[src/rtl/free_list_pkg.sv]
// -----------------------------------------------------------------------------
// free_list_pkg
// Shared definitions for the checkpointed physical-register free list.
//   - Default configuration constants (FL_*) used as parameter defaults.
//   - Derived widths for the default configuration: PTR_W (pointer with wrap
//     bit), TAG_W (physical tag), CKPT_W (checkpoint id).
//   - ptr_t / ckpt_snap_t typedefs for the default configuration.
//   - count_below(): number of set bits of vec at positions below lim. It is
//     used for plain popcount (lim = vector width) and for lane compaction
//     (lim = lane index).
// -----------------------------------------------------------------------------
package free_list_pkg;

   localparam int unsigned FL_NUM_PHYS_REGS = 64;
   localparam int unsigned FL_NUM_ARCH_REGS = 32;
   localparam int unsigned FL_ALLOC_WIDTH   = 2;
   localparam int unsigned FL_FREE_WIDTH    = 2;
   localparam int unsigned FL_NUM_CKPTS     = 4;
   localparam int unsigned FL_DEPTH         = FL_NUM_PHYS_REGS - FL_NUM_ARCH_REGS;

   localparam int unsigned PTR_W  = $clog2(FL_DEPTH) + 1;
   localparam int unsigned TAG_W  = $clog2(FL_NUM_PHYS_REGS);
   localparam int unsigned CKPT_W = $clog2(FL_NUM_CKPTS);

   typedef logic [PTR_W-1:0] ptr_t;

   typedef struct packed {
      ptr_t head;
   } ckpt_snap_t;

   localparam int unsigned CNT_W = 8;

   function automatic logic [CNT_W-1:0] count_below(input logic [31:0] vec,
                                                    input int unsigned lim);
      logic [CNT_W-1:0] cnt;
      cnt = '0;
      for (int unsigned i = 0; i < 32; i++) begin
         if ((i < lim) && vec[i]) begin
            cnt = cnt + 8'd1;
         end else begin
            cnt = cnt;
         end
      end
      return cnt;
   endfunction

endpackage

[src/rtl/free_list_ckpt_ring.sv]
// -----------------------------------------------------------------------------
// free_list_ckpt_ring
// In-order ring of branch checkpoints. Each slot holds the free-list head
// pointer to restore on a misprediction.
// Ports:
//   clk, reset    : clock, asynchronous active-high reset
//   make          : allocate a slot at ckpt_tail and store make_snap
//   commit        : release the oldest slot (ignored when the ring is empty)
//   recall        : drop every checkpoint younger than recall_id
//   recall_id     : checkpoint being restored
//   make_snap     : head pointer to store
//   ckpt_id       : slot index the next make will use
//   ckpt_full     : all slots in use
//   recall_snap   : stored head pointer of slot recall_id
// -----------------------------------------------------------------------------
module free_list_ckpt_ring
   import free_list_pkg::*;
#(
   parameter int unsigned NUM_CKPTS = FL_NUM_CKPTS,
   parameter int unsigned SNAP_W    = PTR_W
) (
   input  logic                          clk,
   input  logic                          reset,
   input  logic                          make,
   input  logic                          commit,
   input  logic                          recall,
   input  logic [$clog2(NUM_CKPTS)-1:0]  recall_id,
   input  logic [SNAP_W-1:0]             make_snap,
   output logic [$clog2(NUM_CKPTS)-1:0]  ckpt_id,
   output logic                          ckpt_full,
   output logic [SNAP_W-1:0]             recall_snap
);

   localparam int unsigned C_W      = $clog2(NUM_CKPTS);
   localparam logic [C_W:0] PTR_ONE  = (C_W+1)'(1);
   localparam logic [C_W:0] FULL_CNT = (C_W+1)'(NUM_CKPTS);

   logic [C_W:0]        ckpt_head_q, ckpt_head_d;
   logic [C_W:0]        ckpt_tail_q, ckpt_tail_d;
   logic [SNAP_W-1:0]   snap_q [NUM_CKPTS];
   logic [SNAP_W-1:0]   snap_d [NUM_CKPTS];
   logic [C_W:0]        ring_cnt;
   logic                ring_empty;
   logic [C_W-1:0]      recall_off;

   // Ring occupancy, status outputs and next-state pointers.
   always_comb begin
      ring_cnt    = ckpt_tail_q - ckpt_head_q;
      ring_empty  = (ring_cnt == '0);
      ckpt_full   = (ring_cnt == FULL_CNT);
      ckpt_id     = ckpt_tail_q[C_W-1:0];
      recall_snap = snap_q[recall_id];
      // recall_id has no wrap bit; rebuild the pointer from its age relative to the oldest slot.
      recall_off  = recall_id - ckpt_head_q[C_W-1:0];

      if (commit && !ring_empty) begin
         ckpt_head_d = ckpt_head_q + PTR_ONE;
      end else begin
         ckpt_head_d = ckpt_head_q;
      end

      if (recall) begin
         ckpt_tail_d = ckpt_head_q + {1'b0, recall_off} + PTR_ONE;
      end else if (make) begin
         ckpt_tail_d = ckpt_tail_q + PTR_ONE;
      end else begin
         ckpt_tail_d = ckpt_tail_q;
      end
   end

   // Snapshot write for an accepted make.
   always_comb begin
      snap_d = snap_q;
      if (make) begin
         snap_d[ckpt_tail_q[C_W-1:0]] = make_snap;
      end else begin
         snap_d = snap_q;
      end
   end

   // Ring state registers.
   always_ff @(posedge clk or posedge reset) begin
      if (reset) begin
         ckpt_head_q <= '0;
         ckpt_tail_q <= '0;
         for (int i = 0; i < NUM_CKPTS; i++) begin
            snap_q[i] <= '0;
         end
      end else begin
         ckpt_head_q <= ckpt_head_d;
         ckpt_tail_q <= ckpt_tail_d;
         snap_q      <= snap_d;
      end
   end

endmodule

[src/rtl/free_list_ckpt.sv]
// -----------------------------------------------------------------------------
// free_list_ckpt
// Circular free list of physical register tags for rename, with head-pointer
// branch checkpoints for single-cycle misprediction recovery.
// Ports:
//   clk, reset            : clock, asynchronous active-high reset
//   alloc_req/ready/tags  : per-lane tag requests, all-or-nothing grant, tags
//   free_valid/free_tags  : retired tags returned to the tail (compacted)
//   ckpt_make/ckpt_lane   : take a checkpoint after the branch in lane ckpt_lane
//   ckpt_id/ckpt_full     : id of the checkpoint being made, ring full
//   ckpt_commit           : release oldest checkpoint
//   recall_valid/recall_id: restore head from a checkpoint
//   free_count            : number of free tags
//   dbl_free_err          : sticky double-free / overflow error (only with
//                           FREE_LIST_DOUBLE_FREE_CHECK_EN defined)
// Optional feature macro: FREE_LIST_DOUBLE_FREE_CHECK_EN
// -----------------------------------------------------------------------------
module free_list_ckpt
   import free_list_pkg::*;
#(
   parameter int unsigned NUM_PHYS_REGS = FL_NUM_PHYS_REGS,
   parameter int unsigned NUM_ARCH_REGS = FL_NUM_ARCH_REGS,
   parameter int unsigned ALLOC_WIDTH   = FL_ALLOC_WIDTH,
   parameter int unsigned FREE_WIDTH    = FL_FREE_WIDTH,
   parameter int unsigned NUM_CKPTS     = FL_NUM_CKPTS
) (
   input  logic                                                   clk,
   input  logic                                                   reset,
   input  logic [ALLOC_WIDTH-1:0]                                 alloc_req,
   output logic                                                   alloc_ready,
   output logic [ALLOC_WIDTH-1:0][$clog2(NUM_PHYS_REGS)-1:0]      alloc_tags,
   input  logic [FREE_WIDTH-1:0]                                  free_valid,
   input  logic [FREE_WIDTH-1:0][$clog2(NUM_PHYS_REGS)-1:0]       free_tags,
   input  logic                                                   ckpt_make,
   input  logic [((ALLOC_WIDTH > 1) ? $clog2(ALLOC_WIDTH) : 1)-1:0] ckpt_lane,
   output logic [$clog2(NUM_CKPTS)-1:0]                           ckpt_id,
   output logic                                                   ckpt_full,
   input  logic                                                   ckpt_commit,
   input  logic                                                   recall_valid,
   input  logic [$clog2(NUM_CKPTS)-1:0]                           recall_id,
   output logic [$clog2(NUM_PHYS_REGS-NUM_ARCH_REGS):0]           free_count
`ifdef FREE_LIST_DOUBLE_FREE_CHECK_EN
   ,
   output logic                                                   dbl_free_err
`endif
);

   localparam int unsigned DEPTH = NUM_PHYS_REGS - NUM_ARCH_REGS;
   localparam int unsigned IDX_W = $clog2(DEPTH);
   localparam int unsigned HP_W  = IDX_W + 1;
   localparam int unsigned T_W   = $clog2(NUM_PHYS_REGS);
   localparam logic [HP_W-1:0] PTR_ONE = HP_W'(1);

   logic [T_W-1:0]  entry_q [DEPTH];
   logic [T_W-1:0]  entry_d [DEPTH];
   logic [HP_W-1:0] head_q, head_d, tail_q, tail_d;
   logic [HP_W-1:0] n_req, n_free, rd_ptr, wr_ptr, snap_ptr, recall_head;
   logic            ckpt_block, ckpt_accept;

   // Grant: popcount, readiness and compacted per-lane tag selection.
   always_comb begin
      n_req      = HP_W'(count_below(32'(alloc_req), ALLOC_WIDTH));
      free_count = tail_q - head_q;
      // A same-cycle commit frees the oldest slot, which is the slot a full ring's make writes.
      ckpt_block = ckpt_make && ckpt_full && !ckpt_commit;
      alloc_ready = !recall_valid && (free_count >= n_req) && !ckpt_block;
      ckpt_accept = ckpt_make && alloc_ready;
      snap_ptr    = head_q + HP_W'(count_below(32'(alloc_req), 32'(ckpt_lane) + 32'd1));
      rd_ptr      = head_q;
      for (int i = 0; i < ALLOC_WIDTH; i++) begin
         rd_ptr = head_q + HP_W'(count_below(32'(alloc_req), i));
         if (alloc_ready && alloc_req[i]) begin
            alloc_tags[i] = entry_q[rd_ptr[IDX_W-1:0]];
         end else begin
            alloc_tags[i] = '0;
         end
      end
   end

   // Free write-back at the tail and next head/tail pointers.
   always_comb begin
      entry_d = entry_q;
      wr_ptr  = tail_q;
      for (int i = 0; i < FREE_WIDTH; i++) begin
         if (free_valid[i]) begin
            entry_d[wr_ptr[IDX_W-1:0]] = free_tags[i];
            wr_ptr = wr_ptr + PTR_ONE;
         end else begin
            wr_ptr = wr_ptr;
         end
      end
      tail_d = wr_ptr;
      n_free = wr_ptr - tail_q;

      if (recall_valid) begin
         head_d = recall_head;
      end else if (alloc_ready) begin
         head_d = head_q + n_req;
      end else begin
         head_d = head_q;
      end
   end

   // Free-list storage and pointer registers.
   always_ff @(posedge clk or posedge reset) begin
      if (reset) begin
         head_q <= '0;
         tail_q <= HP_W'(DEPTH);
         for (int i = 0; i < DEPTH; i++) begin
            entry_q[i] <= T_W'(NUM_ARCH_REGS + i);
         end
      end else begin
         head_q  <= head_d;
         tail_q  <= tail_d;
         entry_q <= entry_d;
      end
   end

   free_list_ckpt_ring #(
      .NUM_CKPTS (NUM_CKPTS),
      .SNAP_W    (HP_W)
   ) u_ring (
      .clk         (clk),
      .reset       (reset),
      .make        (ckpt_accept),
      .commit      (ckpt_commit),
      .recall      (recall_valid),
      .recall_id   (recall_id),
      .make_snap   (snap_ptr),
      .ckpt_id     (ckpt_id),
      .ckpt_full   (ckpt_full),
      .recall_snap (recall_head)
   );

`ifdef FREE_LIST_DOUBLE_FREE_CHECK_EN
   logic [NUM_PHYS_REGS-1:0] in_list_q, in_list_d;
   logic                     dbl_free_err_q, dbl_free_err_d;
   logic                     err_hit;
   logic [HP_W:0]            live_after;
   logic [HP_W-1:0]          live_cnt;
   logic [IDX_W-1:0]         rel_idx;

   // Membership tracking and error detection for returned tags.
   always_comb begin
      in_list_d = in_list_q;
      err_hit   = 1'b0;
      live_cnt  = tail_d - head_d;
      rel_idx   = '0;
      for (int i = 0; i < FREE_WIDTH; i++) begin
         if (free_valid[i] && in_list_q[free_tags[i]]) begin
            err_hit = 1'b1;
         end else begin
            err_hit = err_hit;
         end
         for (int j = 0; j < FREE_WIDTH; j++) begin
            if ((j < i) && free_valid[i] && free_valid[j] && (free_tags[j] == free_tags[i])) begin
               err_hit = 1'b1;
            end else begin
               err_hit = err_hit;
            end
         end
      end
      live_after = {1'b0, free_count} + {1'b0, n_free};
      if (live_after > (HP_W+1)'(DEPTH)) begin
         err_hit = 1'b1;
      end else begin
         err_hit = err_hit;
      end

      if (recall_valid) begin
         // Rebuild from the ring contents between the restored head and the new tail.
         in_list_d = '0;
         for (int j = 0; j < DEPTH; j++) begin
            rel_idx = IDX_W'(j) - head_d[IDX_W-1:0];
            if ({1'b0, rel_idx} < live_cnt) begin
               in_list_d[entry_d[j]] = 1'b1;
            end else begin
               in_list_d = in_list_d;
            end
         end
      end else begin
         for (int i = 0; i < ALLOC_WIDTH; i++) begin
            if (alloc_ready && alloc_req[i]) begin
               in_list_d[alloc_tags[i]] = 1'b0;
            end else begin
               in_list_d = in_list_d;
            end
         end
         for (int i = 0; i < FREE_WIDTH; i++) begin
            if (free_valid[i]) begin
               in_list_d[free_tags[i]] = 1'b1;
            end else begin
               in_list_d = in_list_d;
            end
         end
      end
      dbl_free_err_d = dbl_free_err_q | err_hit;
   end

   // Membership vector and sticky error flag registers.
   always_ff @(posedge clk or posedge reset) begin
      if (reset) begin
         for (int i = 0; i < NUM_PHYS_REGS; i++) begin
            in_list_q[i] <= (i >= NUM_ARCH_REGS);
         end
         dbl_free_err_q <= 1'b0;
      end else begin
         in_list_q      <= in_list_d;
         dbl_free_err_q <= dbl_free_err_d;
      end
   end

   assign dbl_free_err = dbl_free_err_q;
`endif

endmodule
[config.mk]
export PLATFORM = ihp-sg13g2
export DESIGN_NAME = free_list_ckpt
export DESIGN_NICKNAME = d
export VERILOG_FILES = /design/src/rtl/free_list_pkg.sv /design/src/rtl/free_list_ckpt_ring.sv /design/src/rtl/free_list_ckpt.sv
export SDC_FILE = /design/constraint.sdc
export NUM_CORES = 1
export LEC_CHECK = 0
export BUFFER_PORTS_ARGS = -buffer_cell sg13g2_buf_2
export CORE_ASPECT_RATIO = 1.2
export CORE_UTILIZATION = 46
export CTS_CLUSTER_DIAMETER = 200
export CTS_CLUSTER_SIZE = 6
export DETAILED_ROUTE_END_ITERATION = 16
export HOLD_SLACK_MARGIN = 0.15
export PLACE_DENSITY = 0.68
export RECOVER_POWER = 25
export SLEW_MARGIN = 5
export SYNTH_ARGS = -nofsm -noshare
export SYNTH_HDL_FRONTEND = slang
export SYNTH_HIERARCHICAL = 1
export SYNTH_SLANG_ARGS = --single-unit
[constraint.sdc]
create_clock -name clk -period 10.4 [get_ports clk]
set_input_delay 3.12 -clock clk [delete_from_list [all_inputs] [get_ports clk]]
set_output_delay 3.12 -clock clk [all_outputs]
set_load 0.02 [all_outputs]
[ihp-sg13g2_excerpts/config.mk]
# Some lines of ihp-sg13g2/config.mk
# A value set with ?= is a default, which the design's own settings replace.
export DONT_USE_CELLS += \
sg13g2_lgcp_1 \
sg13g2_sighold \
sg13g2_slgcp_1 \
sg13g2_dfrbp_2
export IO_PLACER_V ?= Metal2
export IO_PLACER_H ?= Metal3
export CORE_MARGIN ?= 17.5
export PLACE_DENSITY ?= 0.65
export MIN_ROUTING_LAYER    ?= Metal2
export MAX_ROUTING_LAYER    ?= Metal5
[ihp-sg13g2_excerpts/tech.lef]
# Some lines of ihp-sg13g2/lef/sg13g2_tech.lef
LAYER Metal1
  TYPE ROUTING ;
  DIRECTION HORIZONTAL ;
  PITCH 0.42 ;
  WIDTH 0.16 ;
END Metal1
LAYER Metal2
  TYPE ROUTING ;
  DIRECTION VERTICAL ;
  PITCH 0.48 ;
  WIDTH 0.20 ;
END Metal2
LAYER Metal3
  TYPE ROUTING ;
  DIRECTION HORIZONTAL ;
  PITCH 0.42 ;
  WIDTH 0.20 ;
END Metal3
LAYER Metal4
  TYPE ROUTING ;
  DIRECTION VERTICAL ;
  PITCH 0.48 ;
  WIDTH 0.20 ;
END Metal4
LAYER Metal5
  TYPE ROUTING ;
  DIRECTION HORIZONTAL ;
  PITCH 0.42 ;
  WIDTH 0.20 ;
END Metal5
# Some lines of ihp-sg13g2/lef/sg13g2_stdcell.lef
SITE CoreSite
  CLASS CORE ;
  SIZE 0.48 BY 3.78 ;
END CoreSite
[ihp-sg13g2_excerpts/setRC.tcl]
# Some lines of ihp-sg13g2/setRC.tcl
# kohm/um and pF/um, for estimates until the routed wires are extracted.
set_layer_rc -layer Metal2 -resistance 2.53519E-03 -capacitance 1.69121E-04
set_layer_rc -layer Metal3 -resistance 1.54329E-03 -capacitance 1.82832E-04
set_layer_rc -layer Metal4 -resistance 6.31424E-04 -capacitance 1.66454E-04
set_layer_rc -layer Metal5 -resistance 6.84051E-04 -capacitance 8.57431E-05
set_wire_rc -signal -resistance 2.07259E-03 -capacitance 1.73072E-04
set_wire_rc -clock -resistance 2.48603E-03 -capacitance 1.44812E-04
[ihp-sg13g2_excerpts/cells.lib]
/* Excerpt of the cell library that the flow read, with its values unchanged. Cells: for some kinds
   of gate, the type with the most instances after synthesis of run 1. It also covers part of the
   worst setup path after layout of run 1. Some of that path's arcs have their delay table, in full.
   Where several tables fit an arc's edges, the slowest sets its delay; tables that set no delay on
   this path are left out. Further tables are examples, with their first few index points only.
   Other cells, attributes and tables are omitted. */
/* ihp-sg13g2/lib/sg13g2_stdcell_typ_1p20V_25C.lib */
library (sg13g2_stdcell_typ_1p20V_25C) {
  delay_model : table_lookup;
  capacitive_load_unit (1,pf);
  leakage_power_unit : "1pW";
  time_unit : "1ns";
  voltage_unit : "1V";
  input_threshold_pct_fall : 50;
  input_threshold_pct_rise : 50;
  nom_temperature : 25;
  nom_voltage : 1.2;
  output_threshold_pct_fall : 50;
  output_threshold_pct_rise : 50;
  slew_lower_threshold_pct_fall : 20;
  slew_lower_threshold_pct_rise : 20;
  slew_upper_threshold_pct_fall : 80;
  slew_upper_threshold_pct_rise : 80;
  operating_conditions (sg13g2_stdcell_typ_1p20V_25C) {
    process : 1;
    temperature : 25;
    voltage : 1.2;
  }
  power_lut_template (POWER_7x7ds1) {
    variable_1 : input_transition_time;
    variable_2 : total_output_net_capacitance;
  }
  lu_table_template (TIMING_DELAY_7x7ds1) {
    variable_1 : input_net_transition;
    variable_2 : total_output_net_capacitance;
  }
  power_lut_template (passive_POWER_7x1ds1) {
    variable_1 : input_transition_time;
  }
  cell (sg13g2_a22oi_1) {
    area : 10.8486;
    cell_leakage_power : 138.865;
    pin (Y) {
      direction : "output";
      function : "!((A1*A2)+(B1*B2))";
    }
    pin (A1) {
      direction : "input";
      capacitance : 0.00310361;
    }
    pin (A2) {
      direction : "input";
      capacitance : 0.00309569;
    }
    pin (B1) {
      direction : "input";
      capacitance : 0.00303787;
    }
    pin (B2) {
      direction : "input";
      capacitance : 0.00301539;
    }
  }
  cell (sg13g2_and3_1) {
    area : 12.7008;
    pin (X) {
      direction : "output";
      function : "(A*B*C)";
      timing () {
        related_pin : "C";
        timing_sense : positive_unate;
        timing_type : combinational;
        cell_rise (TIMING_DELAY_7x7ds1) {
          index_1 ("0.0186, 0.0966, 0.174, 0.3294, 0.6408, 1.263, 2.5074");
          index_2 ("0.001, 0.0234, 0.039, 0.0648, 0.108, 0.18, 0.3");
          values ( \
            "0.102966, 0.178324, 0.22243, 0.294124, 0.413739, 0.612853, 0.944214", \
            "0.132, 0.208011, 0.252019, 0.323793, 0.443281, 0.642261, 0.973695", \
            "0.152779, 0.230248, 0.274508, 0.346346, 0.466001, 0.665074, 0.997022", \
            "0.18448, 0.264937, 0.309197, 0.381143, 0.500783, 0.699853, 1.03113", \
            "0.230182, 0.31692, 0.361601, 0.433694, 0.553215, 0.752401, 1.08406", \
            "0.288852, 0.39, 0.4359, 0.508476, 0.62829, 0.827051, 1.15799", \
            "0.366046, 0.489932, 0.541633, 0.617824, 0.73948, 0.938305, 1.27002" \
          );
        }
      }
    }
    pin (A) {
      direction : "input";
      capacitance : 0.00253572;
    }
    pin (B) {
      direction : "input";
      capacitance : 0.00251441;
    }
    pin (C) {
      direction : "input";
      capacitance : 0.00252248;
    }
  }
  cell (sg13g2_dfrbpq_1) {
    area : 48.9888;
    cell_leakage_power : 510.516;
    pin (Q) {
      direction : "output";
      function : "IQ";
    }
    pin (CLK) {
      direction : "input";
      capacitance : 0.00276968;
      internal_power () {
        rise_power (passive_POWER_7x1ds1) {
          index_1 ("0.0186, 0.0966, 0.174");
          values ( \
            "0.0110468, 0.0106605, 0.0106869" \
          );
        }
      }
    }
    pin (D) {
      direction : "input";
      capacitance : 0.00141962;
    }
    pin (RESET_B) {
      direction : "input";
      capacitance : 0.00508666;
    }
    ff (IQ,IQN) {
      clear : "RESET_B'";
      clocked_on : "CLK";
      next_state : "D";
    }
  }
  cell (sg13g2_mux2_1) {
    area : 18.144;
    pin (X) {
      direction : "output";
      function : "(!S*A0)+(S*A1)";
      timing () {
        related_pin : "S";
        timing_sense : negative_unate;
        timing_type : combinational;
        when : "(A0 * !A1)";
        cell_fall (TIMING_DELAY_7x7ds1) {
          index_1 ("0.0186, 0.0966, 0.174, 0.3294, 0.6408, 1.263, 2.5074");
          index_2 ("0.001, 0.0234, 0.039, 0.0648, 0.108, 0.18, 0.3");
          values ( \
            "0.138607, 0.204684, 0.240811, 0.299048, 0.395457, 0.555442, 0.821987", \
            "0.171992, 0.237997, 0.274246, 0.332492, 0.428918, 0.58914, 0.855724", \
            "0.193266, 0.259153, 0.295551, 0.353757, 0.450214, 0.610351, 0.876965", \
            "0.223782, 0.289763, 0.326061, 0.384371, 0.480781, 0.640974, 0.90745", \
            "0.268417, 0.334422, 0.370815, 0.429111, 0.525507, 0.685743, 0.952196", \
            "0.330238, 0.396961, 0.433315, 0.491585, 0.588106, 0.748273, 1.01484", \
            "0.412935, 0.481315, 0.517845, 0.576458, 0.672935, 0.833431, 1.0999" \
          );
        }
      }
    }
    pin (A0) {
      direction : "input";
      capacitance : 0.00278055;
    }
    pin (A1) {
      direction : "input";
      capacitance : 0.00288461;
    }
    pin (S) {
      direction : "input";
      capacitance : 0.00505031;
    }
  }
  cell (sg13g2_nand2_1) {
    area : 7.2576;
    cell_leakage_power : 81.2456;
    pin (Y) {
      direction : "output";
      function : "!(A*B)";
      internal_power () {
        related_pin : "B";
        rise_power (POWER_7x7ds1) {
          index_1 ("0.0186, 0.0966");
          index_2 ("0.001, 0.0234, 0.039");
          values ( \
            "0.00191815, 0.00206323, 0.00203896", \
            "0.00176814, 0.00192937, 0.00193448" \
          );
        }
      }
    }
    pin (A) {
      direction : "input";
      capacitance : 0.00288593;
    }
    pin (B) {
      direction : "input";
      capacitance : 0.00297812;
    }
  }
  cell (sg13g2_nor2_1) {
    area : 7.2576;
    cell_leakage_power : 82.9235;
    pin (Y) {
      direction : "output";
      function : "!(A+B)";
      timing () {
        related_pin : "A";
        timing_sense : negative_unate;
        timing_type : combinational;
        cell_fall (TIMING_DELAY_7x7ds1) {
          index_1 ("0.0186, 0.0966, 0.174, 0.3294, 0.6408, 1.263, 2.5074");
          index_2 ("0.001, 0.0234, 0.039, 0.0648, 0.108, 0.18, 0.3");
          values ( \
            "0.025147, 0.0766595, 0.111257, 0.168277, 0.263659, 0.422567, 0.687349", \
            "0.0514367, 0.123247, 0.160424, 0.218452, 0.313842, 0.472716, 0.7375", \
            "0.0665129, 0.158645, 0.202051, 0.265063, 0.362905, 0.521918, 0.786488", \
            "0.0866908, 0.21205, 0.267323, 0.343777, 0.45335, 0.618683, 0.883989", \
            "0.113926, 0.290583, 0.365769, 0.466, 0.602317, 0.793894, 1.07699", \
            "0.148626, 0.400171, 0.507214, 0.64446, 0.829718, 1.07396, 1.41199", \
            "0.191444, 0.541828, 0.697173, 0.897456, 1.15292, 1.49153, 1.93182" \
          );
        }
      }
    }
    pin (A) {
      direction : "input";
      capacitance : 0.00304068;
    }
    pin (B) {
      direction : "input";
      capacitance : 0.00291906;
    }
  }
  cell (sg13g2_o21ai_1) {
    area : 9.072;
    cell_leakage_power : 126.64;
    pin (Y) {
      direction : "output";
      function : "!((A1+A2)*B1)";
    }
    pin (A1) {
      direction : "input";
      capacitance : 0.00337155;
    }
    pin (A2) {
      direction : "input";
      capacitance : 0.0033406;
    }
    pin (B1) {
      direction : "input";
      capacitance : 0.00320963;
    }
  }
}
; Word level (Yosys, flattened, before mapping)
; Cells that the tools add are included.
[word_totals]
regBits = 234
latchBits = 0
ram_bits = 0
mem_bits_ro = 0
inputBits = 24
out_inout_bits = 22
elab_cells = 126
memories = 0
[op_classes]
addsub = 15
multipliers = 0
div = 0
order_cmp = 12
eq_ne = 1
shifts = 0
muxes = 32
bitwise = 6
reduce_logical = 20
[op_table]
columns = operator, count
row1 = 192-bit bitwise mux, 2
row2 = 192-bit two-way mux, 2
row3 = 6-bit two-way mux, 17
row4 = 6-bit binary-select mux with 5-bit select, 2
row5 = 6-bit demux with 5-bit select, 2
row6 = 24-bit bitwise mux, 1
row7 = 6-bit >= comparator (second input constant), 4
row8 = 5-bit inverter with 6-bit output, 4
row9 = 6-bit by 1-bit adder with 6-bit output (second input constant), 3
row10 = 1-bit logical AND, 13
row11 = 6-bit adder, 2
row12 = 6-bit binary-select mux with 2-bit select, 1
row13 = 6-bit demux with 2-bit select, 1
row14 = 6-bit by 1-bit less-than comparator with 1-bit output (second input constant), 2
row15 = 3-bit by 1-bit adder with 3-bit output (second input constant), 3
row16 = 3-bit >= comparator (second input constant), 2
row17 = 6-bit >= comparator, 1
row18 = 3-bit two-way mux, 2
row19 = 2-bit inverter with 3-bit output, 2
row20 = 6-bit subtractor, 1
row21 = 5-bit adder, 1
row22 = 1-bit by 1-bit adder with 2-bit output (second input constant), 2
row23 = 1-bit logical NOT, 4
row24 = 1-bit by 2-bit less-than comparator with 1-bit output (first input constant), 2
row25 = other kinds (8), 10

; Logic depth before layout (Yosys ltp)
; Gate-level depths: netlist of run 1.
[logic_depth]
word_depth = 9
ltp_mapped = 16
mapped_depth_nobuf = 12

; Cells and area by module
; Netlist of run 1, hierarchy kept.
[by_module_without_submodules]
columns = mod, n_inst, cells_each, area_each_um2, seq_area_each_um2
row1 = free_list_ckpt, 1, 1740, 26332.5, 9993.7
row2 = free_list_ckpt_ring, 1, 105, 2643.6, 1469.7

; Least setup slack after synthesis of run 1
; OpenSTA, ideal clock, no wires.
[synth_path]
kind = input to output
from = input alloc_req[0]
to = output alloc_tags[8] (netlist bit)
arrival_ns = 4.344
t_required_ns = 7.280
path_slack_ns = 2.936
cell_stages = 10
n_path_buf = 4
cell_sequence = buf_4 -> and3_1 -> buf_2 -> xnor2_1 -> buf_4 -> buf_4 -> mux4_1 -> mux2_1 -> o21ai_1 -> a21oi_1
[synth_rtl]
columns = item, line
row1 = from (decl), free_list_ckpt.sv:29  ; input logic [ALLOC_WIDTH-1:0] alloc_req,
row2 = to (decl), free_list_ckpt.sv:31  ; output logic [ALLOC_WIDTH-1:0][$clog2(NUM_PHYS_REGS)-1:0] alloc_tags,

; The excerpt's cells in the synthesized netlist of run 1
[synth_cells_by_type]
columns = cell_type, count, total_area_um2
row1 = nand2_1, 372, 2699.8
row2 = dfrbpq_1, 234, 11463.4
row3 = a22oi_1, 189, 2050.4
row4 = nor2_1, 121, 878.2
row5 = o21ai_1, 119, 1079.6
row6 = mux2_1, 62, 1124.9
row7 = and3_1, 3, 38.1
row8 = types not in the excerpt (29), 745, 9641.7
row9 = all cells, 1845, 28976.1

; Slew, load and delay along the final worst setup path of run 1
; With extracted wires. A load is pins plus wire; the timer also models wire resistance, so a delay can differ from the table's value at that load.
[layout_path_start]
kind = input to output
input_arrival_ns = 3.1200
[layout_arcs]
columns = cell_type, pins, edges, wire_delay_in_ns, input_transition_ns, load_cap_pF, arc_delay_ns, out_arrival_ns
row1 = buf_2, A -> X, rise -> rise, 0.0000, 0.0001, 0.0118, 0.0635, 3.1835
row2 = buf_1, A -> X, rise -> rise, 0.0002, 0.0339, 0.0531, 0.2037, 3.3875
row3 = buf_1, A -> X, rise -> rise, 0.0016, 0.2208, 0.0334, 0.2081, 3.5972
row4 = and3_1, C -> X, rise -> rise, 0.0002, 0.1424, 0.0428, 0.2756, 3.8730
row5 = xnor2_1, B -> Y, rise -> rise, 0.0005, 0.1830, 0.0291, 0.2873, 4.1608
row6 = buf_1, A -> X, rise -> rise, 0.0001, 0.2701, 0.0676, 0.3112, 4.4722
row7 = buf_1, A -> X, rise -> rise, 0.0041, 0.2793, 0.0464, 0.2560, 4.7323
row8 = mux2_1, S -> X, rise -> fall, 0.0009, 0.1945, 0.0050, 0.2091, 4.9423
row9 = mux4_1, A2 -> X, fall -> fall, 0.0000, 0.0415, 0.0075, 0.2029, 5.1452
row10 = nor2_1, B -> Y, fall -> rise, 0.0001, 0.0621, 0.0047, 0.0709, 5.2162
row11 = nor2_1, A -> Y, rise -> fall, 0.0000, 0.0730, 0.0096, 0.0686, 5.2849
row12 = nor3_2, B -> Y, fall -> rise, 0.0001, 0.0483, 0.0169, 0.1456, 5.4306
row13 = buf_2, A -> X, rise -> rise, 0.0007, 0.2002, 0.0232, 0.1591, 5.5904
[layout_capture]
arrival_ns = 5.5908
t_required_ns = 7.2800
path_slack_ns = 1.6892

==> flow_metrics.tcl, run 1 <==
set metrics [dict create \
    fillers 3601 \
    die_y_um 310 \
    ios 46 \
    viasPerCell 8.00 \
    cts_max_level 3 \
    crit_fanout 8 \
    crit_required_ns 7.28 \
    cts_setup_buffers 0 \
    synth_area_um2 29000 \
    status "completed" \
    drc 0 \
    layout-drive-gt1-share_pct 6.85 \
    vias 15000 \
    tightest_slew_ns 0.674 \
    yosys-top-cells-count "nand2_1, dfrbpq_1, a22oi_1" \
    hold_buffers 0 \
    synthTopCellsByArea "dfrbpq_1, mux4_1, nand2_1" \
    wirelength_mm 80.4 \
    fin_crit_sh_pct 83.8 \
    rr_worst_depth 12 \
    antenna_cells 0 \
    grt_max_degree 9 \
    power.density_nw_per_um2 155 \
    antenna_found_initial 0 \
    synthCells 1845 \
    yosysMostFrequentCell "nand2_1" \
    dieArea_um2 81900 \
    place_congestion 0.602 \
    synth.top_cell.area_share_pct 39.6 \
    fmax_mhz 115 \
    peakVddDrop_v 0.00425 \
    fp.dieW_um 264 \
    rsz0062_at_grt "false" \
    ant_nets 0 \
    synth_flop_cell "dfrbpq_1" \
    core_area_um2 62200 \
    syn_avg_cell_area_um2 15.7 \
    syn_to_final_growth_pct 5.05 \
    wl_per_cell_um 42.7 \
    grt_first_pass_wirelength_mm 115 \
    drv_fanout 0 \
    clockBufferDepth 3 \
    p_leak_nw 2150 \
    fin_crit_ns 8.71 \
    synth_nets 1869 \
    maxCapViolations 0 \
    end_kind "output port" \
    ys_ff_latch 234 \
    num_rows 72 \
    hold_class "reg2reg" \
    cts-resized-gates 0 \
    yosysUniqueCellTypes 36 \
    cts_tree "done" \
    max_slew_margin_pct 73.1 \
    fin_tns_setup_ns 0 \
    final_nets 1907 \
    clock_skew_ns 0.0207 \
    dp_hpwl_mm 62.8 \
    initial_core_util_pct 46.6 \
    finalHoldViolations 0 \
    taps 0 \
    slew_violations 0 \
    worstHoldPathCells 2 \
    synth_top_area_cell "dfrbpq_1" \
    setup_viol 0 \
    clock_latency_ns 0.32 \
    dr.pass1.iters 5 \
    overflow 0 \
    ys_warn_count 4 \
    ys_seq_area_share_pct 39.6 \
    cts.clk_slew.worst_paths_ns 0.02 \
    first_global_vias 14100 \
    path_class "in2out" \
    cts_num_sinks 234 \
    clock-root-buffer "buf_8" \
    critPathLaunchType "input port" \
    grtUsageTotal_pct 12.5 \
    numCtsBuffers 48 \
    crit_arrival_ns 5.59 \
    port-buffer-count 45 \
    first_iter_violations 1481 \
    hold_slack_ns 0.286 \
]
==> stage by stage <==
| stage | power, mW | utilization [%] | setup WS, ns | cell area (um^2) | cells |
|---|---|---|---|---|---|
| finish | 4.73 | 49.0 | 1.69 | 30400 | 1882 |
| global route | 4.91 | 49.0 | 1.55 | 30400 | 1882 |
| CTS | 4.68 | 49.0 | 1.70 | 30500 | 1882 |
| detailed placement | 3.76 | 45.7 | 1.71 | 28400 | 1833 |
| global placement | 3.73 | 45.7 | 1.82 | 28400 | 1833 |
| floorplan | 3.28 | - | 2.94 | 29000 | 1845 |
==> layout by cell type (no fill, tap or decap), drive strengths merged <==
cell type,netlist,layout
nand2,374,374
buf,220,257
dfrbpq,234,234
a22oi,189,189
nor2,148,148
o21ai,119,119
inv,89,89
mux4,84,84
a21oi,74,74
mux2,62,62
xnor2,33,33
a21o,33,33
nor2b,29,29
and2,27,27
nand2b,23,23
nand3,22,22
nor3,22,22
a221oi,17,17
or2,13,13
xor2,12,12
nand4,6,6
or3,4,4
nand3b,4,4
and3,3,3
nor4,3,3
or4,1,1
==> flip-flops by register name, indices dropped and copies added (netlist names) <==
signal,flops
u_ring/ckpt_head_q,3
tail_q,6
entry_q,192
u_ring/ckpt_tail_q,3
u_ring/snap_q,24
head_q,6
==> power by group <==
group,switching [mW],internal (mW)
Sequential,0.275,1.76
Combinational,0.974,0.795
Clock,0.310,0.619
Total,1.56,3.17
==> critical path, cell delays in order <==
cell     delay [ns]
buf_2          0.06
buf_1          0.20
buf_1          0.21
and3_1         0.28
xnor2_1        0.29
buf_1          0.31
buf_1          0.26
mux2_1         0.21
mux4_1         0.20
nor2_1         0.07
nor2_1         0.07
nor3_2         0.15
buf_2          0.16
==> routing by layer <==
layer | vias to the layer above | routed length, um | share of wire (%) | global-route usage [%]
Metal5 | - | 145 | 0.18 | 0
Metal4 | 24 | 10900 | 14 | 2.35
Metal3 | 1067 | 33400 | 42 | 18.4
Metal2 | 7243 | 36000 | 45 | 30.7
Metal1 | 6714 | - | - | -
==> path summary, 6_finish.rpt <==
path | slack (ns) | startpoint | to
max reg2reg | 7.57 | tail_q[1]$_DFF_PP0_ | u_ring/ckpt_tail_q[2]$_DFFE_PP0P_
min in group asynchronous | 3.13 | reset | entry_q[115]$_DFF_PP0_
max in group asynchronous | 5.81 | reset | entry_q[66]$_DFF_PP0_
min | 0.29 | entry_q[186]$_DFF_PP0_ | entry_q[186]$_DFF_PP0_
min reg2reg | 0.29 | entry_q[186]$_DFF_PP0_ | entry_q[186]$_DFF_PP0_
max | 1.69 | alloc_req[0] | alloc_tags[10]
==> logic make-up after synthesis <==
family          share of synthesized area [%]
simple gates                             18.7
compound gates                           15.5
buf+inv                                  9.09
flops                                    39.6
mux                                      14.9
xor+xnor                                 2.25
==> cell type report <==
type                    instances  area, um^2  area share (%)
clock buffers                  49        2030            6.66
inverters                      89         488            1.60
multi-input cells            1302       14900            48.9
flip-flops and latches        234       11500            37.6
repair buffers                208        1580            5.20
(Power assumes the default switching activity.)
==> run 2, diff against run 1 <==
==> constraint.sdc (replaced) <==
create_clock -name clk -period 8.85 [get_ports clk]
set_input_delay 2.655 -clock clk [delete_from_list [all_inputs] [get_ports clk]]
set_output_delay 2.655 -clock clk [all_outputs]
set_load 0.02 [all_outputs]
==> flow_metrics.tcl, run 2 (synthesis gave the netlist of run 1 again) <==
set metrics [dict create \
    max_slew_margin_pct 73.5 \
    antenna_found_initial 0 \
    final_cell_mix "nand2_1, dfrbpq_1, a22oi_1" \
    grtUsageTotal_pct 12.6 \
    hold_buffers 0 \
    cts_num_sinks 234 \
    critPathLaunchType "input port" \
    fin_tns_setup_ns 0 \
    taps 0 \
    end_kind "output port" \
    tightest_slew_ns 0.665 \
    fin_crit_ns 7.53 \
    clock_skew_ns 0.0112 \
    dpl-instance-area_um2 28400 \
    top_register "entry_q" \
    fmax_mhz 133 \
    peakVddDrop_v 0.00524 \
    grt_max_degree 9 \
    syn_to_final_growth_pct 5.10 \
    largest_reg_flops 192 \
    crit_arrival_ns 4.87 \
    hold_class "reg2reg" \
    p_clk_share_pct 19.4 \
    top_regs "entry_q: 192 flops, u_ring/snap_q: 24 flops" \
    place_congestion 0.631 \
    cts.clk_slew.worst_paths_ns 0.02 \
    fp.dieW_um 264 \
    clock_latency_ns 0.32 \
    path_cells "buf_2 > buf_1 > nand3_1 > nor3_1 > xnor2_1 > buf_1 > mux4_1 > mux2_1 > o21ai_1 > a21oi_1 > buf_2" \
    fin_area_um2 30500 \
    internal_power_mw 3.73 \
    cts_setup_buffers 0 \
    num_rows 72 \
    clock-root-buffer "buf_8" \
    fin_crit_sh_pct 85.1 \
    p_seq_share_pct 42.9 \
    cts-resized-gates 0 \
    p_sw_share_pct 33.0 \
    viasPerCell 8.02 \
    cts_max_level 3 \
    ios 46 \
    clockBufferDepth 3 \
    setup_viol 0 \
    finalHoldViolations 0 \
    power.density_nw_per_um2 183 \
    port-buffer-count 45 \
    slew_violations 0 \
    layout-drive-gt1-share_pct 6.85 \
    crit_fanout 8 \
    antenna_cells 0 \
    rsz0062_at_grt "false" \
    first_iter_violations 1496 \
    crit_required_ns 6.20 \
    path_class "in2out" \
    dr.pass1.iters 5 \
    initial_core_util_pct 46.6 \
    final_nets 1909 \
    drv_fanout 0 \
    ant_nets 0 \
    core_area_um2 62200 \
    grt_first_pass_wirelength_mm 115 \
    pwr-share-comb_pct 37.7 \
    die_y_um 310 \
    max_stage_delay_ns 0.50 \
    hold_slack_ns 0.288 \
    p_leak_nw 2160 \
    cts_tree "done" \
    status "completed" \
    overflow 0 \
    layout_commonest_cell "nand2_1" \
    dieArea_um2 81900 \
    dp_hpwl_mm 63.6 \
    wirelength_mm 80.6 \
    slowest_stage "xnor2_1" \
    wl_per_cell_um 42.8 \
    vias 15100 \
    fillers 3535 \
    numCtsBuffers 48 \
    switching_power_mw 1.84 \
    maxCapViolations 0 \
    first_global_vias 14200 \
    drc 0 \
]
## run 2: worst paths after layout
check | depth (start not counted) | slack [ns] | endpoint | from
max | 11 | 1.32 | alloc_tags[8] | alloc_req[0]
min | 2 | 0.29 | entry_q[30]$_DFF_PP0_ | entry_q[30]$_DFF_PP0_
max reg2reg | 12 | 5.92 | u_ring/ckpt_tail_q[2]$_DFFE_PP0P_ | tail_q[1]$_DFF_PP0_
min reg2reg | 2 | 0.29 | entry_q[30]$_DFF_PP0_ | entry_q[30]$_DFF_PP0_
max in group asynchronous | 7 | 4.77 | entry_q[87]$_DFF_PP0_ | reset
min in group asynchronous | 2 | 2.64 | u_ring/ckpt_head_q[2]$_DFFE_PP0P_ | reset
## run 2: layer usage
layer	track usage, %	up-vias	wire length, um
Metal3	18.7	994	33700
Metal2	30.1	7348	35800
Metal5	0	-	251
Metal1	-	6732	-
Metal4	2.73	32	10800
## run 2: layout make-up
cell class	count	area, um^2	area share, %
inverter	89	488	1.60
timing repair buffer	210	1600	5.24
multi-input combinational	1302	14900	48.9
sequential	234	11500	37.6
clock buffer	49	2030	6.65
## run 2: per-stage QoR
stage | power, mW | cells | setup slack, ns | utilization, %
2_1_floorplan | 3.86 | 1845 | 2.32 | -
3_3_place_gp | 4.40 | 1835 | 1.49 | 45.7
3_5_place_dp | 4.43 | 1835 | 1.35 | 45.7
4_1_cts | 5.51 | 1884 | 1.35 | 49.0
5_1_grt | 5.77 | 1884 | 1.17 | 49.0
6_report | 5.57 | 1884 | 1.32 | 49.0
## run 2: critical path, delay by kind of cell
kind | cells | cell delay, ns
and+or+nand+nor | 2 | 0.44
buffers and inverters | 4 | 0.71
xor gates and xnor gates | 1 | 0.50
muxes | 2 | 0.30
AOI/OAI and AO/OA | 2 | 0.27
## run 2: power by group through the flow
| stage | registers, mW | clock network, mW | logic, mW |
|---|---|---|---|
| after floorplan | 2.22 | 0 | 1.64 |
| after global placement | 2.38 | 0 | 2.02 |
| after detailed placement | 2.39 | 0 | 2.04 |
| after CTS | 2.38 | 1.08 | 2.06 |
| after global routing | 2.42 | 1.12 | 2.24 |
| final | 2.39 | 1.08 | 2.10 |
==> run 3, diff against run 2 <==
--- a/config.mk
+++ b/config.mk
@@ -7,6 +7,7 @@
 export LEC_CHECK = 0
 export BUFFER_PORTS_ARGS = -buffer_cell sg13g2_buf_2
 export CORE_ASPECT_RATIO = 1.2
+export CORE_MARGIN = 24
 export CORE_UTILIZATION = 46
 export CTS_CLUSTER_DIAMETER = 200
 export CTS_CLUSTER_SIZE = 6
==> constraint.sdc (replaced) <==
create_clock -name clk -period 9.56 [get_ports clk]
set_input_delay 2.868 -clock clk [delete_from_list [all_inputs] [get_ports clk]]
set_output_delay 2.868 -clock clk [all_outputs]
set_load 0.02 [all_outputs]
==> flow_metrics.tcl, run 3 (synthesis gave the netlist of run 1 again) <==
set metrics [dict create \
    fin_tns_setup_ns 0 \
    setup_slack_ns 1.61 \
    dieArea_um2 89500 \
    core_area_um2 62300 \
    pre_cts_ws_ns 1.68 \
    fin_crit_sh_pct 83.2 \
    slew_violations 0 \
    wl_metal3_mm 33.7 \
    clock_latency_ns 0.31 \
    max_slew_margin_pct 68.0 \
    grt_first_pass_wirelength_mm 115 \
    layout-drive-gt1-share_pct 6.84 \
    critPathLaunchType "input port" \
    end_kind "output port" \
    die_y_um 323 \
    maxCapViolations 0 \
    tightest_slew_ns 0.803 \
    dp_hpwl_mm 63.6 \
    cts-resized-gates 0 \
    top_register "entry_q" \
    largest_reg_flops 192 \
    cts.clk_slew.worst_paths_ns 0.02 \
    overflow 0 \
    clockBufferDepth 3 \
    drt-metal2-wl_mm 36.2 \
    p_total_mw 5.14 \
    crit_required_ns 6.69 \
    cts_setup_buffers 0 \
    num_rows 72 \
    cts_max_level 3 \
    fin_crit_ns 7.95 \
    numCtsBuffers 48 \
    first_global_vias 14300 \
    initial_core_util_pct 46.5 \
    fmax_mhz 126 \
    ios 46 \
    status "completed" \
    hold_class "reg2reg" \
    crit_fanout 8 \
    drc 0 \
    wl_metal4_mm 8.96 \
    viasPerCell 7.97 \
    place_congestion 0.572 \
    hold_buffers 0 \
    antenna_found_initial 0 \
    ant_nets 0 \
    path_class "in2out" \
    p_leak_nw 2160 \
    peakVddDrop_v 0.00421 \
    clock_skew_ns 0.00872 \
    rsz0062_at_grt "false" \
    crit_arrival_ns 5.08 \
    clock-root-buffer "buf_8" \
    wl_per_cell_um 42.2 \
    antenna_cells 0 \
    drv_fanout 0 \
    port-buffer-count 45 \
    final_cell_mix "nand2_1, dfrbpq_1, a22oi_1" \
    wirelength_mm 79.5 \
    setup_viol 0 \
    layout_commonest_cell "nand2_1" \
    syn_to_final_growth_pct 5.15 \
    top_regs "entry_q: 192 flops, u_ring/snap_q: 24 flops" \
    first_iter_violations 1654 \
    grtUsageTotal_pct 11.5 \
    final_nets 1911 \
    power.density_nw_per_um2 169 \
    vias 15000 \
    fp.dieW_um 277 \
    taps 0 \
    cts_num_sinks 234 \
    dr.pass1.iters 5 \
    grt_max_degree 9 \
    finalHoldViolations 0 \
    cts_tree "done" \
]
-- run 3: changes by cell type in the layout (fill, tap and decap cells not counted) --
cell,delta
buf_1,+2
-- run 3: per-layer routing --
layer | vias up | share of wire [%] | track usage (%)
Metal3 | 969 | 42 | 17.1
Metal4 | 50 | 11 | 1.91
Metal2 | 7278 | 45 | 28.0
Metal5 | - | 0.84 | 0.154
Metal1 | 6742 | - | -
-- run 3: per-stage QoR --
stage	area [um^2]	util (%)	hold WS (ns)	cells
2_1_floorplan	29000	-	0.264	1845
3_3_place_gp	28500	45.7	0.278	1837
3_5_place_dp	28500	45.7	0.279	1837
4_1_cts	30500	48.9	0.286	1886
5_1_grt	30500	48.9	0.303	1886
6_report	30500	48.9	0.285	1886
-- run 3: worst max-delay path, cell delays in order --
cell and delay (ns):
buf_2 0.08, buf_1 0.20, nand3_1 0.22, nor3_1 0.24, xnor2_1 0.45, buf_1 0.28, a21oi_1 0.07, nand2_1 0.06
a21oi_1 0.07, nor4_1 0.28, nor3_2 0.13, buf_2 0.12
-- run 3: where the power goes --
group          switching, mW  internal [mW]
Combinational           1.06          0.868
Clock                  0.323          0.674
Sequential             0.303           1.91
-- run 3: cell type report --
| class | instances | area [um^2] |
|---|---|---|
| Fill cell | 3613 | 31800 |
| Multi-Input combinational cell | 1302 | 14900 |
| Sequential cell | 234 | 11500 |
| Clock buffer | 49 | 2030 |
| Timing Repair Buffer | 212 | 1610 |
| Inverter | 89 | 488 |
-- run 3: final timing paths --
| check | start | end | slack [ns] | cells after the start |
|---|---|---|---|---|
| setup / recovery | alloc_req[0] | alloc_tags[10] | 1.61 | 12 |
| hold / removal | entry_q[30]$_DFF_PP0_ | entry_q[30]$_DFF_PP0_ | 0.29 | 2 |
| setup reg to reg | head_q[1]$_DFFE_PP0P_ | u_ring/ckpt_tail_q[2]$_DFFE_PP0P_ | 6.93 | 11 |
| hold reg to reg | entry_q[30]$_DFF_PP0_ | entry_q[30]$_DFF_PP0_ | 0.29 | 2 |
| max in group asynchronous | reset | entry_q[74]$_DFF_PP0_ | 4.99 | 9 |
| min in group asynchronous | reset | head_q[2]$_DFFE_PP0P_ | 2.91 | 2 |
